**config.mk**
```make
export PLATFORM = ihp-sg13g2
export DESIGN_NAME = cache_mem_arbiter_flat
export DESIGN_NICKNAME = d
export VERILOG_FILES = /design/src/rtl/cache_mem_arbiter_pkg.sv /design/src/rtl/cache_mem_arbiter_if.sv /design/src/rtl/cache_mem_arbiter.sv /design/src/flat_wrapper.sv
export SDC_FILE = /design/constraint.sdc
export NUM_CORES = 1
export LEC_CHECK = 0
export BUFFER_PORTS_ARGS = -buffer_cell sg13g2_buf_2
export CORE_MARGIN = 20
export CORE_UTILIZATION = 31
export DETAILED_ROUTE_END_ITERATION = 8
export PLACE_DENSITY = 0.83
export SLEW_MARGIN = 25
export SYNTH_ARGS = -nofsm -noshare
export SYNTH_HDL_FRONTEND = slang
export SYNTH_SLANG_ARGS = --single-unit
```
**constraint.sdc**
```tcl
create_clock -name CLK -period 1.1 [get_ports CLK]
set_input_delay 0.165 -clock CLK [delete_from_list [all_inputs] [get_ports CLK]]
set_output_delay 0.165 -clock CLK [all_outputs]
set_load 0.01 [all_outputs]
```
**src/rtl/cache_mem_arbiter_pkg.sv**
```systemverilog
// Shared types for the cache/RAM arbiter: RAM word, RAM handshake state
// and arbiter grant state.
package cache_mem_arbiter_pkg;

   typedef logic [31:0] word_t;

   typedef enum logic [1:0] {
      FREE   = 2'd0,
      BUSY   = 2'd1,
      ACCESS = 2'd2,
      ERROR  = 2'd3
   } ramstate_t;

   typedef enum logic [1:0] {
      ARB_IDLE = 2'd0,
      ARB_D    = 2'd1,
      ARB_I    = 2'd2
   } arb_state_t;

   localparam int unsigned STARVE_MAX_DEFAULT = 4;

endpackage

```
**src/rtl/cache_mem_arbiter_if.sv**
```systemverilog
// Cache-side request/response bundle between the icache/dcache pair and the
// memory arbiter. master = caches, slave = memory controller.
interface caches_if;
   import cache_mem_arbiter_pkg::*;

   logic  iREN;
   word_t iaddr;
   logic  iwait;
   word_t iload;

   logic  dREN;
   logic  dWEN;
   word_t daddr;
   word_t dstore;
   logic  dwait;
   word_t dload;

   modport master (
      output iREN, iaddr, dREN, dWEN, daddr, dstore,
      input  iwait, iload, dwait, dload
   );

   modport slave (
      input  iREN, iaddr, dREN, dWEN, daddr, dstore,
      output iwait, iload, dwait, dload
   );

endinterface

```
**src/rtl/cache_mem_arbiter.sv**
```systemverilog
// Single-ported RAM arbiter for icache reads and dcache reads/writes, with
// zero-cycle forwarding from IDLE and a bounded icache starvation window.
module cache_mem_arbiter
   import cache_mem_arbiter_pkg::*;
#(
   parameter int unsigned STARVE_MAX = STARVE_MAX_DEFAULT
) (
   input  logic      CLK,
   input  logic      nRST,
   caches_if.slave   ccif,
   output logic      ramREN,
   output logic      ramWEN,
   output word_t     ramaddr,
   output word_t     ramstore,
   input  word_t     ramload,
   input  ramstate_t ramstate
);

   localparam int unsigned CW = $clog2(STARVE_MAX + 1);
   localparam logic [CW-1:0] STARVE_LIM = CW'(STARVE_MAX);

   arb_state_t    state, next_state, grant;
   logic [CW-1:0] starve_cnt, next_cnt;
   logic          d_req;
   logic          done;

   always_ff @(posedge CLK or negedge nRST) begin
      if (!nRST) begin
         state      <= ARB_IDLE;
         starve_cnt <= '0;
      end else begin
         state      <= next_state;
         starve_cnt <= next_cnt;
      end
   end

   // Grant comes from the winner in IDLE and from the register otherwise; the
   // whole block is gated by nRST so enables drop asynchronously on reset.
   always_comb begin
      grant      = ARB_IDLE;
      next_state = ARB_IDLE;
      next_cnt   = starve_cnt;
      d_req      = ccif.dREN | ccif.dWEN;
      done       = (ramstate == ACCESS);

      ccif.iwait = 1'b1;
      ccif.dwait = 1'b1;
      ccif.iload = '0;
      ccif.dload = '0;
      ramREN     = 1'b0;
      ramWEN     = 1'b0;
      ramaddr    = '0;
      ramstore   = '0;

      case (state)
         ARB_IDLE: begin
            if (ccif.iREN && starve_cnt == STARVE_LIM) grant = ARB_I;
            else if (d_req)                           grant = ARB_D;
            else if (ccif.iREN)                       grant = ARB_I;
         end
         ARB_D:   if (d_req)     grant = ARB_D;
         ARB_I:   if (ccif.iREN) grant = ARB_I;
         default: grant = ARB_IDLE;
      endcase

      if (!nRST) grant = ARB_IDLE;

      case (grant)
         ARB_D: begin
            ramaddr    = ccif.daddr;
            ramWEN     = ccif.dWEN;
            ramREN     = ccif.dREN & ~ccif.dWEN;
            ramstore   = ccif.dstore;
            ccif.dload = done ? ramload : '0;
            ccif.dwait = ~done;
            next_state = done ? ARB_IDLE : ARB_D;
         end
         ARB_I: begin
            ramaddr    = ccif.iaddr;
            ramREN     = 1'b1;
            ccif.iload = done ? ramload : '0;
            ccif.iwait = ~done;
            next_state = done ? ARB_IDLE : ARB_I;
         end
         default: next_state = ARB_IDLE;
      endcase

      if (!ccif.iREN)
         next_cnt = '0;
      else if (grant == ARB_I && done)
         next_cnt = '0;
      else if (grant == ARB_D && done && starve_cnt != STARVE_LIM)
         next_cnt = starve_cnt + CW'(1);
   end

endmodule

```
**src/flat_wrapper.sv**
```systemverilog
// flat-port wrapper written by rule: the top's interface ports become plain ports
module cache_mem_arbiter_flat import cache_mem_arbiter_pkg::*;
#(
   parameter int unsigned STARVE_MAX = STARVE_MAX_DEFAULT
)
  (CLK, nRST, ramREN, ramWEN, ramaddr, ramstore, ramload, ramstate, ccif_iREN, ccif_iaddr, ccif_dREN, ccif_dWEN, ccif_daddr, ccif_dstore, ccif_iwait, ccif_iload, ccif_dwait, ccif_dload);
  caches_if ccif_i ();
  input  logic CLK;
  input  logic nRST;
  output logic ramREN;
  output logic ramWEN;
  output word_t ramaddr;
  output word_t ramstore;
  input  word_t ramload;
  input  ramstate_t ramstate;
  input wire logic [$bits(ccif_i.iREN)-1:0] ccif_iREN;
  input wire logic [$bits(ccif_i.iaddr)-1:0] ccif_iaddr;
  input wire logic [$bits(ccif_i.dREN)-1:0] ccif_dREN;
  input wire logic [$bits(ccif_i.dWEN)-1:0] ccif_dWEN;
  input wire logic [$bits(ccif_i.daddr)-1:0] ccif_daddr;
  input wire logic [$bits(ccif_i.dstore)-1:0] ccif_dstore;
  output wire logic [$bits(ccif_i.iwait)-1:0] ccif_iwait;
  output wire logic [$bits(ccif_i.iload)-1:0] ccif_iload;
  output wire logic [$bits(ccif_i.dwait)-1:0] ccif_dwait;
  output wire logic [$bits(ccif_i.dload)-1:0] ccif_dload;
  assign ccif_i.iREN = ccif_iREN;
  assign ccif_i.iaddr = ccif_iaddr;
  assign ccif_i.dREN = ccif_dREN;
  assign ccif_i.dWEN = ccif_dWEN;
  assign ccif_i.daddr = ccif_daddr;
  assign ccif_i.dstore = ccif_dstore;
  assign ccif_iwait = ccif_i.iwait;
  assign ccif_iload = ccif_i.iload;
  assign ccif_dwait = ccif_i.dwait;
  assign ccif_dload = ccif_i.dload;
  cache_mem_arbiter #(.STARVE_MAX(STARVE_MAX)) u_core (.CLK(CLK), .nRST(nRST), .ccif(ccif_i), .ramREN(ramREN), .ramWEN(ramWEN), .ramaddr(ramaddr), .ramstore(ramstore), .ramload(ramload), .ramstate(ramstate));
endmodule
```
==> flow_results.org, run 1 <==
** Run
- The tool flagged a number of max-cap violations equal to 0.

** Clock network
- Maximum level of the CTS H-tree :: 1
- For the worst-skew pair, the clock arrives at the later sink with an insertion delay of 0.16 ns.
- Clock sink count :: 5
- CTS tree :: built
- Clock Pin Slew Worst Setup and Hold Paths :: 0.03 ns
- TritonCTS Buffers :: 3
- Buffers inserted to repair hold after CTS numbered 0.
- Root buffer selected by CTS :: buf_4
- No sink is reached through more buffers than the 2 on the longest clock path.

** Critical path
- Crit-path slowest cell :: dfrbpq_2
- In this run the critical register-to-register path is launched from u_core.starve_cnt[2].
- STA classifies the critical path startpoint as a flip-flop.
- The endpoint identified for the worst register-to-register timing path is u_core.starve_cnt[2].
- Worst r2r path cells :: 7
- Kind of critical path :: reg -> out
- The number of buffers and inverters on the critical path is 4.
- In this run the worst path has a maximum fanout of 8.
- R2R setup slack :: 0.03 ns
- At the worst endpoint, the required time is 0.94 ns.
- Arrival time of the worst setup path :: 1.22 ns
- The most numerous cell type found on the critical path is buf_16.
- Crit path largest cell delay :: 0.18 ns
- The critical path goes through nor2b_2, a221oi_1, nor3_2, buf_8, buf_16, buf_16, and2_1, buf_2.
- Dominant delay contributor by cell family on the critical path :: simple AND/OR/NAND/NOR gates
- STA classifies the critical path endpoint as a primary output.

** Logic synthesis
- Synth area leaders :: and2_1 36%, nand3_1 12%, o21ai_1 12%, dfrbpq_1 9.8%, inv_1 8.3%
- Mux share of post-synthesis cell area :: 0.00729
- Post-synth cell types :: 22
- Number of warnings issued by yosys :: 1
- Xor/xnor share of the synthesized area :: 0.0117
- The number of nets in the synthesized netlist is 390.
- The biggest area contributor in the post-synthesis netlist is and2_1.
- Fraction of post-synthesis cell area in the top cell type by area :: 0.365
- Number of synthesized register bits :: 5
- A synthesized cell averages 9.76 sq um.
- Share of the yosys chip area belonging to registers :: 0.0985
- Of the total synthesized cell area, the portion taken by AND, OR, NAND and NOR gates is 0.567.
- Syn Inst Count :: 255
- In this run the cell area of the synthesized design comes to 2490 sq um.
- Dominant combinational cell family by area after synthesis :: simple AND/OR/NAND/NOR gates
- The post-synthesis compound-gate area fraction is 0.123.

** Placed design
- Placed wire-length estimate :: 13200 microns
- Port Buffers :: 266
- Final RePlAce weighted congestion :: 0.684
- Summing all placed instances gives a cell area of 5230 sq um.

** Outcome
- The flow ran to the end, but the final reports show violations.
- Violations in the final reports :: setup timing

** Power and ir drop
- Summed over all cells, the static leakage comes to approximately 160 nW.
- VDD sags by at most around 2900 uV.
- Pint :: 0.730 mW
- Total power for the finished layout comes to 1.06 mW.
- The share of total power dissipated in sequential elements is 0.242.
- Switching part of the total :: 0.308
- For this design the ratio of total power to cell area is 177 nW/um^2.
- Switch Pwr :: 0.325 mW
- Of the total power, the clock network draws 0.146.
- Share of total power in combinational logic :: 0.612

** Timing
- Final max-slew violation count :: 0
- Worst-Margin Slew :: 0.200 ns
- Setup repair after global routing could not meet its margin everywhere.
- On the final layout, the worst clock skew is 0.000735 ns.
- Final Cycle Share :: 1.26
- After layout, the worst setup slack is -0.282 ns.
- Final min period :: 1.38 ns
- Setup violations remaining at the end of the flow were counted as 132.
- The max-fanout violation count came to 0.
- Peak Freq :: 0.723 GHz
- The final hold violation count came to 0.
- Max_slew headroom :: 0.920

** Hold path
- The path class of the tightest hold or removal check is in -> reg.
- The worst hold path was traced through 3 stages.
- In this run the most critical hold path is launched from ramstate[1].
- For hold timing, the worst endpoint is u_core.state[1].

** Route
- The detail route stage leaves a number of antenna-violating nets equal to 0.
- Mean routed wirelength per cell :: 27.1 microns
- The detailed router finished its first iteration with 187 violations.
- In the routed design, unresolved DRC markers number 0.
- Via-per-instance ratio :: 4.80
- Vias post-DR :: 2736
- TritonRoute pass-1 iters :: 4
- After detailed routing, the total wire length is roughly 15000 microns.

** Cells and area
- NumNets Final :: 706
- The finished cells cover 5960 sq um.
- The number of antenna diodes in the final layout is 0.
- FF+latch area :: roughly 250 sq um
- Total area of multi-input combinational cells :: 1790 sq um
- From synthesis to final layout, the design area changed by 140%.
- Leading cell types in the layout, fill and taps excluded :: 268 x buf_2, 96 x and2_1, 36 x inv_1
- Fraction of layout instances using a drive strength above 1 :: 0.575
- Most common cell after layout, fill and taps aside :: buf_2
- Fillers :: 335

** GRT
- Combined global-route utilization of all metal layers :: 0.114
- The via count of the first global-routing pass was roughly 2600.
- The first global-routing pass estimated approximately 20000 microns of wire.
- Summed over all layers, the global routing overflow is 0.
- The number of antenna violations at the first check in global routing is 0.
- Entering global routing, the biggest net connects 9 pins.

** Die
- Die outline area :: 16800 sq um
- After floorplanning, the core was divided into 22 placement rows.
- Die Span X :: between 100 and 150 microns
- Area of the placeable core :: 7420 sq um
- Effective utilization at floorplan :: 0.335
- Total number of tap cells :: 0
- Overall die height :: approximately 130 microns
- Number of primary I/O pins :: ~270
[tightest hold or removal path, stage by stage]
cell	delay, ns
buf_2	0.06
nor2b_1	0.09
nor2_1	0.04
[power by group through the flow]
stage | registers (mW) | logic, mW | clock network, mW
2_1_floorplan | 0.256 | 0.206 | 0
3_3_place_gp | 0.256 | 0.551 | 0
3_5_place_dp | 0.256 | 0.563 | 0
4_1_cts | 0.254 | 0.624 | 0.154
5_1_grt | 0.255 | 0.691 | 0.170
6_report | 0.255 | 0.646 | 0.154
[repair_timing]
action,in CTS,in global routing
cloned,0,0
pin swaps,91,13
gates resized for setup,51,23
setup buffers,7,5
endpoints found under the setup margin,132,135
[how the worst max path moves through the flow]
stage                                end  cells after the start  slack [ns]                  from
after floorplan           ccif_iload[25]                      5        0.02  u_core.starve_cnt[2]
after global placement        ramaddr[0]                      9       -0.06                  nRST
after detailed placement  ccif_iload[15]                      9       -0.21           ramstate[0]
after CTS                 ccif_iload[31]                      8       -0.23  u_core.starve_cnt[2]
after global routing      ccif_iload[19]                      8       -0.35  u_core.starve_cnt[2]
final                     ccif_iload[19]                      8       -0.28  u_core.starve_cnt[2]
[layout make-up]
| class | count | area share |
|---|---|---|
| Clock buffer | 3 | 0.00730 |
| Timing Repair Buffer | 333 | 0.611 |
| Sequential cell | 5 | 0.0417 |
| Multi-Input combinational cell | 190 | 0.301 |
| Clock inverter | 1 | 0.000913 |
| Inverter | 38 | 0.0380 |
[synthesized netlist by cell type]
library cell,count
dfrbpq_1,5
nor2_1,2
nor2_2,1
buf_2,9
or2_2,2
nand2b_1,2
nand3_1,33
buf_1,7
buf_8,6
nor3_1,4
nand2_1,3
nand4_1,1
inv_1,38
nor3_2,1
mux2_1,1
xnor2_1,2
and2_1,100
nor2b_1,2
a221oi_1,1
nor2b_2,1
o21ai_1,32
nor4_1,2
[per-stage QoR]
step	setup slack (ns)	hold WS, ns	setup TNS [ns]	utilization	instances
floorplan	0.0169	0.262	0	-	255
global placement	-0.0560	0.359	-2.73	0.703	557
detailed placement	-0.210	0.358	-7.09	0.704	558
CTS	-0.231	0.201	-25.70	0.775	566
global route	-0.345	0.230	-33.50	0.803	570
finish	-0.282	0.223	-23.74	0.803	570
[state kept, by name (all words and copies together), names as in the netlist]
| signal | count |
|---|---|
| u_core.state | 2 |
| u_core.starve_cnt | 3 |
[cell families (layout without fill, tap and decap cells)]
logic type / Yosys count / after routing
flops: 5 / 5
buf+inv: 60 / 375
mux: 1 / 1
compound gates: 33 / 33
xor+xnor: 2 / 2
simple gates: 154 / 154
[per-layer routing]
| metal | up-vias | share of wire | track usage | routed length [microns] |
|---|---|---|---|---|
| Metal1 | 1429 | - | - | - |
| Metal2 | 1234 | 0.57 | 0.303 | 8830 |
| Metal3 | 71 | 0.40 | 0.171 | 6230 |
| Metal4 | 2 | 0.026 | 0 | 396 |
| Metal5 | - | 0.00045 | 0 | 7 |
Power figures use the tool's default switching activity.
==> inputs of run 2 (changes only) <==
--- a/config.mk
+++ b/config.mk
@@ -7,10 +7,12 @@
 export LEC_CHECK = 0
 export BUFFER_PORTS_ARGS = -buffer_cell sg13g2_buf_2
 export CORE_MARGIN = 20
-export CORE_UTILIZATION = 31
+export CORE_UTILIZATION = 28
 export DETAILED_ROUTE_END_ITERATION = 8
-export PLACE_DENSITY = 0.83
+export GPL_TIMING_DRIVEN = 0
+export PLACE_DENSITY = 0.79
 export SLEW_MARGIN = 25
 export SYNTH_ARGS = -nofsm -noshare
 export SYNTH_HDL_FRONTEND = slang
 export SYNTH_SLANG_ARGS = --single-unit
+export TNS_END_PERCENT = 30
==> constraint.sdc (replaced) <==
create_clock -name CLK -period 1.16 [get_ports CLK]
set_input_delay 0.174 -clock CLK [delete_from_list [all_inputs] [get_ports CLK]]
set_output_delay 0.174 -clock CLK [all_outputs]
set_load 0.01 [all_outputs]
==> flow_results.org, run 2 (same netlist as run 1, synthesis figures left out) <==
** Route
- Vias post-DR :: 2782
- Mean routed wirelength per cell :: 26.9 microns
- DRT Metal2 WL :: between 8000 and 9000 microns
- The first routing iteration left 151 violations.
- In this run the remaining antenna-violating nets after routing total 0.
- The routed design uses 6270 microns of Metal3 wire.
- For this block, the routed nets add up to approximately 16000 microns of wire.
- Dividing the detail-routed via count by the number of cells gives 4.81.
- Remaining DRCs :: 0
- Metal4 WL post-DR :: 304 microns
- TritonRoute pass-1 iters :: 5

** Clock network
- Clock Pin Slew Worst Setup and Hold Paths :: about 0.030 ns
- Number of buffers on the longest clock path :: 2
- Clock tree synthesis selected as its root buffer the cell buf_4.
- # hold bufs at CTS :: 0
- Clock tree synthesis inserted a total of 3 buffers.
- Latest clock arrival within the worst-skew pair :: 0.16 ns
- Maximum level of the CTS H-tree :: 1
- CTS tree :: built
- CTS saw 5 sinks.

** Cells and area
- Syn-to-layout area delta :: 152%
- In the final layout, the share of cells above drive strength 1 is 0.571.
- Measured on the finished design, the core utilization comes to 0.733.
- After filler insertion, the fill cell instance count of the layout stands at approximately 410.
- The largest registers in the layout are u_core.starve_cnt x3, u_core.state x2.
- The repair_antennas step left the layout with diodes totalling 0.
- Summing all non-filler instances in the final layout gives an area of 6260 sq um.
- The library cells used most frequently in the layout, excluding fill and tap cells, are 273 x buf_2, 99 x and2_1, 36 x inv_1.
- Number of non-filler instances in the completed layout :: between 500 and 600
- The library cell used most frequently in the layout, excluding fill and tap cells, is buf_2.
- Register containing the most flip-flops in the final layout :: u_core.starve_cnt
- The register with the most flip-flops in the layout has 3 of them.
- After the last flow step, the layout net total stands at 714.

** Critical path
- The signal on the critical path passes through nor2b_2, a221oi_1, nor3_2, buf_2, buf_8, buf_16, buf_16, and2_1, buf_2.
- Arrival time of the worst setup path :: between 1 and 1.5 ns
- In this run the worst path has a maximum fanout of 6.
- Dominant delay contributor by cell family on the critical path :: buffers and inverters
- Crit path largest cell delay :: approximately 0.19 ns
- Together, buffers and inverters on the worst path number 5.
- For this design, the slowest cell found on the critical path is dfrbpq_2.
- Across all register-to-register paths, the minimum setup slack is -0.15 ns.
- STA classifies the critical path endpoint as a primary output.
- In this run the critical register-to-register path is captured at u_core.starve_cnt[2].
- Required time of the worst setup path :: between 0.9 and 1 ns
- STA classifies the critical path startpoint as a flip-flop.
- Source of the worst register-to-register timing path :: u_core.starve_cnt[2]
- For the worst flop-to-flop path, the logic depth is 10.
- By startpoint and endpoint, the worst setup path is classified as reg -> out.

** Timing
- Headroom to the max-slew limit came out at 0.908.
- Between clock sinks in the finished design, the worst skew comes to 0.00360 ns.
- Derived from the worst setup path, the maximum achievable clock frequency is about 0.7 GHz.
- Setup violations remaining at the end of the flow were counted as 135.
- The max-fanout violation count is 0.
- Final min period :: approximately 1.4 ns
- In the finished design, the share of the clock period the worst path needs comes to 1.24.
- The final hold violation count is 0.
- In the post-route analysis, the smallest setup slack over all paths is -0.281 ns.
- Final max-slew violation count :: 0
- Across all hold checks on the routed design, the worst slack comes to 0.193 ns.
- Worst-Margin Slew :: 0.232 ns
- Setup total negative slack on the finished layout was measured at -25.59 ns.
- Setup repair after global routing could not meet its margin everywhere.

** Die
- Number of primary I/O pins :: 267
- Effective utilization at floorplan :: 0.291
- # rows :: 24
- The region available for standard cell placement spans 8530 sq um.
- The die covers 18000 sq um.
- Die Span X :: 134 microns
- The die is 134 microns tall.
- Total number of tap cells :: 0

** Placed design
- At the placement stage, the worst setup path has a slack of -0.319 ns.
- Port Buffers :: approximately 270
- Cell area reported after detailed placement :: 5030 sq um
- Summed over all nets, the half-perimeter wirelength after detailed placement is 12800 microns.
- Once placement completed, the tool counted placed cells totaling approximately 540.
- Final RePlAce weighted congestion :: 0.653

** Hold path
- Number of cells on the worst hold path :: 3
- Startpoint of the most critical hold path :: ramstate[0]
- The path with the worst hold slack has its endpoint at u_core.state[1].
- The worst hold path belongs to the class in -> reg.

** GRT
- The via count of the first global-routing pass came to 2644.
- Pin count of the biggest net entering global routing :: 11
- The first global-routing pass estimated 21100 microns of wire.
- The number of antenna violations at the first check in global routing was 0.
- Total gr overflow :: 0
- Combined global-route utilization of all metal layers :: 0.110

** Power and ir drop
- Power comes to 1.05 mW.
- Power per cell area :: 167 nW/um^2
- Pleak :: 218 nW
- Across the VDD grid, the largest voltage drop is 2990 uV.

** Outcome
- Outcome :: finished with violations
- Violations in the final reports :: setup timing

** Run
- # Max-Cap Violations :: 0
## run 2: cell types whose count changed in the layout (fill, tap and decap cells not counted), moves of 2 or more
| cell | delta |
|---|---|
| nor4_1 | -2 |
| and2_1 | +3 |
| buf_4 | -3 |
| buf_8 | -11 |
| nor4_2 | +2 |
| buf_1 | +6 |
| buf_2 | +5 |
| and2_2 | -3 |
| buf_16 | +11 |
## run 2: worst min-delay path, cell delays in order
cell and delay, ns:
buf_2 0.06, nor2b_1 0.05, nor2_1 0.04
## run 2: per-layer routing
layer | vias to the layer above | part of all wire | global-route usage
Metal2 | 1272 | 0.58 | 0.296
Metal3 | 60 | 0.40 | 0.161
Metal5 | - | 0 | 0
Metal1 | 1450 | - | -
Metal4 | 0 | 0.020 | 0
## run 2: power breakdown
group / total (mW) / internal (mW) / switching [mW]
Sequential: 0.242 / 0.240 / 0.00182
Clock: 0.151 / 0.0968 / 0.0544
Combinational: 0.652 / 0.388 / 0.264
Total: 1.05 / 0.725 / 0.320
## run 2: worst max path at each step
stage	start	end	slack, ns	depth (start not counted)
after floorplan	u_core.starve_cnt[2]	ccif_iload[25]	0.07	5
after global placement	nRST	ramstore[17]	-0.16	8
after detailed placement	ramstate[0]	ccif_dload[12]	-0.32	9
after CTS	u_core.starve_cnt[2]	ramaddr[6]	-0.24	7
after global routing	u_core.starve_cnt[2]	ccif_iload[28]	-0.32	9
final	u_core.starve_cnt[2]	ccif_iload[27]	-0.28	9
## run 2: area by class of cell
type,count,area [sq um],area share
Clock inverter,1,5.44,0.000870
Buffer,20,474,0.0757
Timing Repair Buffer,321,3460,0.552
Sequential cell,5,250,0.0400
Clock buffer,3,43.5,0.00696
Inverter,38,220,0.0351
Multi-Input combinational cell,190,1810,0.289
## run 2: repair_timing
| item | CTS | global route |
|---|---|---|
| setup buffers | 32 | 13 |
| pin swaps | 64 | 38 |
| endpoints found under the setup margin | 136 | 135 |
| resized for setup | 72 | 29 |
==> inputs of run 3 (changes only) <==
--- a/config.mk
+++ b/config.mk
@@ -7,10 +7,11 @@
 export LEC_CHECK = 0
 export BUFFER_PORTS_ARGS = -buffer_cell sg13g2_buf_2
 export CORE_MARGIN = 20
-export CORE_UTILIZATION = 28
+export CORE_UTILIZATION = 31
+export CTS_CLUSTER_SIZE = 7
 export DETAILED_ROUTE_END_ITERATION = 8
 export GPL_TIMING_DRIVEN = 0
-export PLACE_DENSITY = 0.79
+export PLACE_DENSITY = 0.83
 export SLEW_MARGIN = 25
 export SYNTH_ARGS = -nofsm -noshare
 export SYNTH_HDL_FRONTEND = slang
==> constraint.sdc (replaced) <==
create_clock -name CLK -period 1.35 [get_ports CLK]
set_input_delay 0.2025 -clock CLK [delete_from_list [all_inputs] [get_ports CLK]]
set_output_delay 0.2025 -clock CLK [all_outputs]
set_load 0.01 [all_outputs]
==> flow_results.org, run 3 (same netlist as run 1, synthesis figures left out) <==
** Timing
- Worst Hold Slack :: 0.225 ns
- The max-fanout violation count is 0.
- Timing would allow up to 0.708 GHz.
- Post-Route Skew :: 0.00426 ns
- Number of failing hold endpoints at the final stage :: 0
- At the pin with the least slew margin, the transition time is 0.217 ns.
- Final max-slew violation count :: 0
- Final min period :: ~1.4 ns
- Setup repair after global routing could not meet its margin everywhere.
- Setup total negative slack on the finished layout was measured at -1.28 ns.
- Final Cycle Share :: 1.05
- Setup violations remaining at the end of the flow were counted as 60.
- Final worst-path setup slack :: -0.0630 ns
- Headroom to the max-slew limit came out at 0.914.

** Critical path
- STA puts the critical path data required time at 1.15 ns.
- At the worst endpoint, the arrival time is 1.21 ns.
- STA classifies the critical path endpoint as a primary output.
- By startpoint and endpoint, the worst setup path is classified as reg -> out.
- Of all nets on the critical path, the largest fanout is 8.
- Startpoint kind of the worst setup timing path :: flip-flop

** Cells and area
- Counting flops per register, the top entry is u_core.starve_cnt.
- Most common cell after layout, fill and taps aside :: buf_2
- Total area of multi-input combinational cells :: 1780 sq um
- The library cells used most frequently in the layout, excluding fill and tap cells, are 268 x buf_2, 99 x and2_1, 37 x inv_1.
- # diodes :: 0
- Flip-flop count of the largest register after layout :: 3
- The finished layout holds 565 standard cells, fillers aside.
- The layout has about 340 filler cells.
- NumNets Final :: 701
- Registers take 250 sq um.
- Compared with the post-synthesis result, the final layout area differs by 143%.
- The largest registers in the layout are u_core.starve_cnt x3, u_core.state x2.
- Of the cells placed in the final design, the portion with a size suffix greater than 1 is 0.565.
- Measured on the finished design, the core utilization comes to 0.813.

** GRT
- The number of antenna violations at the first check in global routing came to 0.
- For this run, global-route usage on Metal3 was measured as 0.174.
- The via count of the first global-routing pass came to between 2000 and 3000.
- First-pass GRT wire length :: 20200 microns
- The global routing stage identified its most utilized layer as Metal2.
- Total gr overflow :: 0
- Metal4 layer usage reported by global route :: 0.000577
- In the global route stage, Metal2 resource usage came out at 0.298.
- For this run, the total global-route usage over all layers was measured as 0.114.
- Entering global routing, the biggest net connects 11 pins.

** Die
- The die covers around 17000 sq um.
- Area of the placeable core :: 7420 sq um
- Effective utilization at floorplan :: 0.335
- Die Span X :: 130 microns
- For this floorplan the total number of well-tap instances is 0.
- Number of primary I/O pins :: 267
- Measured along the y axis, the die boundary spans 130 microns.
- # rows :: 22

** Placed design
- Final RePlAce weighted congestion :: 0.683
- The wire-length estimate of the detail-placed layout is 13200 microns.
- During placement, the flow inserted port buffers numbering between 200 and 300.
- Count of placed standard cells including taps :: 539

** Power and ir drop
- Across the VDD grid, the largest voltage drop is 4170 uV.
- Pleak :: 160 nW
- Power, Total :: around 0.9 mW
- Power per cell area :: roughly 150 nW/um^2

** Route
- The detailed router finished its first iteration with 136 violations.
- Routed Antenna Nets :: 0
- After detailed routing, the total wire length is 15600 microns.
- For this run, design rule violations remaining after detail routing come to 0.
- The detailed router placed 2730 vias in this run.
- The first detailed-routing pass took 4 iterations.
- After detailed routing, the average wire length per cell comes to 27.6 microns.
- Via-per-instance ratio :: between 4 and 5
- Wire segments on Metal3 add up to 6220 microns in the final route.
- Metal4 WL post-DR :: approximately 400 microns
- In the final routing, the length of wire on Metal2 measures about 9000 microns.

** Clock network
- Maximum level of the CTS H-tree :: 1
- In this run the deepest clock path goes through 2 buffers.
- TritonCTS Buffers :: 3
- Latest clock arrival within the worst-skew pair :: 0.16 ns
- The tree built by TritonCTS fans out to 5 sinks.
- Clock tree synthesis selected as its root buffer the cell buf_4.
- Buffers inserted to repair hold after CTS numbered 0.
- After clock tree synthesis, the clock-pin slew on the worst setup and hold paths is ~0.030 ns.
- TritonCTS built the clock tree.

** Outcome
- Outcome :: finished with violations
- The checks that failed: setup timing.

** Run
- Across the run, the number of max-cap violations was 0.

** Hold path
- In this run the worst hold path is classified as in -> reg.
==> run 3: cell count changes in the layout (fill, tap and decap cells not counted), sizes merged <==
| cell | before | now |
|---|---|---|
| buf | 344 | 331 |
==> run 3: metal layers <==
metal / vias up / part of all wire
Metal5: - / 0.00026
Metal4: 2 / 0.026
Metal3: 71 / 0.40
Metal2: 1238 / 0.58
Metal1: 1419 / -
==> run 3: layout make-up <==
type,instances,area share
repair buffers,308,0.546
inverters,38,0.0349
clock buffers,3,0.00722
flip-flops and latches,5,0.0415
clock inverters,1,0.000902
multi-input cells,190,0.295
plain buffers,20,0.0749
==> run 3: final timing paths <==
kind	to	startpoint	slack [ns]	depth (start not counted)
setup / recovery	ramaddr[13]	u_core.starve_cnt[2]	-0.06	7
hold / removal	u_core.state[1]	ramstate[0]	0.22	3
setup reg to reg	u_core.state[1]	u_core.starve_cnt[2]	0.29	7
hold reg to reg	u_core.starve_cnt[1]	u_core.starve_cnt[1]	0.34	2
max in group asynchronous	u_core.starve_cnt[0]	nRST	1.04	1
min in group asynchronous	u_core.starve_cnt[1]	nRST	0.29	1
==> run 3: power breakdown <==
group	switching [mW]	internal, mW
clock	0.0439	0.0831
combinational	0.225	0.322
sequential	0.00163	0.206
total	0.271	0.611
==> run 3: repair_timing <==
item	CTS	global route
setup buffers	13	10
pin swaps	40	38
gates resized for setup	67	21
endpoints found under the setup margin	120	119
gates cloned	0	0
endpoints found under the hold margin	0	0
==> run 3: worst max-delay path: stages, from the launching register on <==
cell,delay (ns)
dfrbpq_2,0.18
nor2b_2,0.12
a221oi_1,0.11
or2_2,0.23
buf_8,0.11
buf_16,0.07
o21ai_1,0.10
buf_2,0.12
==> run 3: metrics by stage <==
step | cell area [sq um] | worst slack, ns
after floorplan | 2490 | 0.229
after global placement | 4900 | -0.0248
after detailed placement | 5030 | -0.192
after CTS | 5740 | -0.0837
final | 6030 | -0.0630
after global routing | 6030 | -0.160
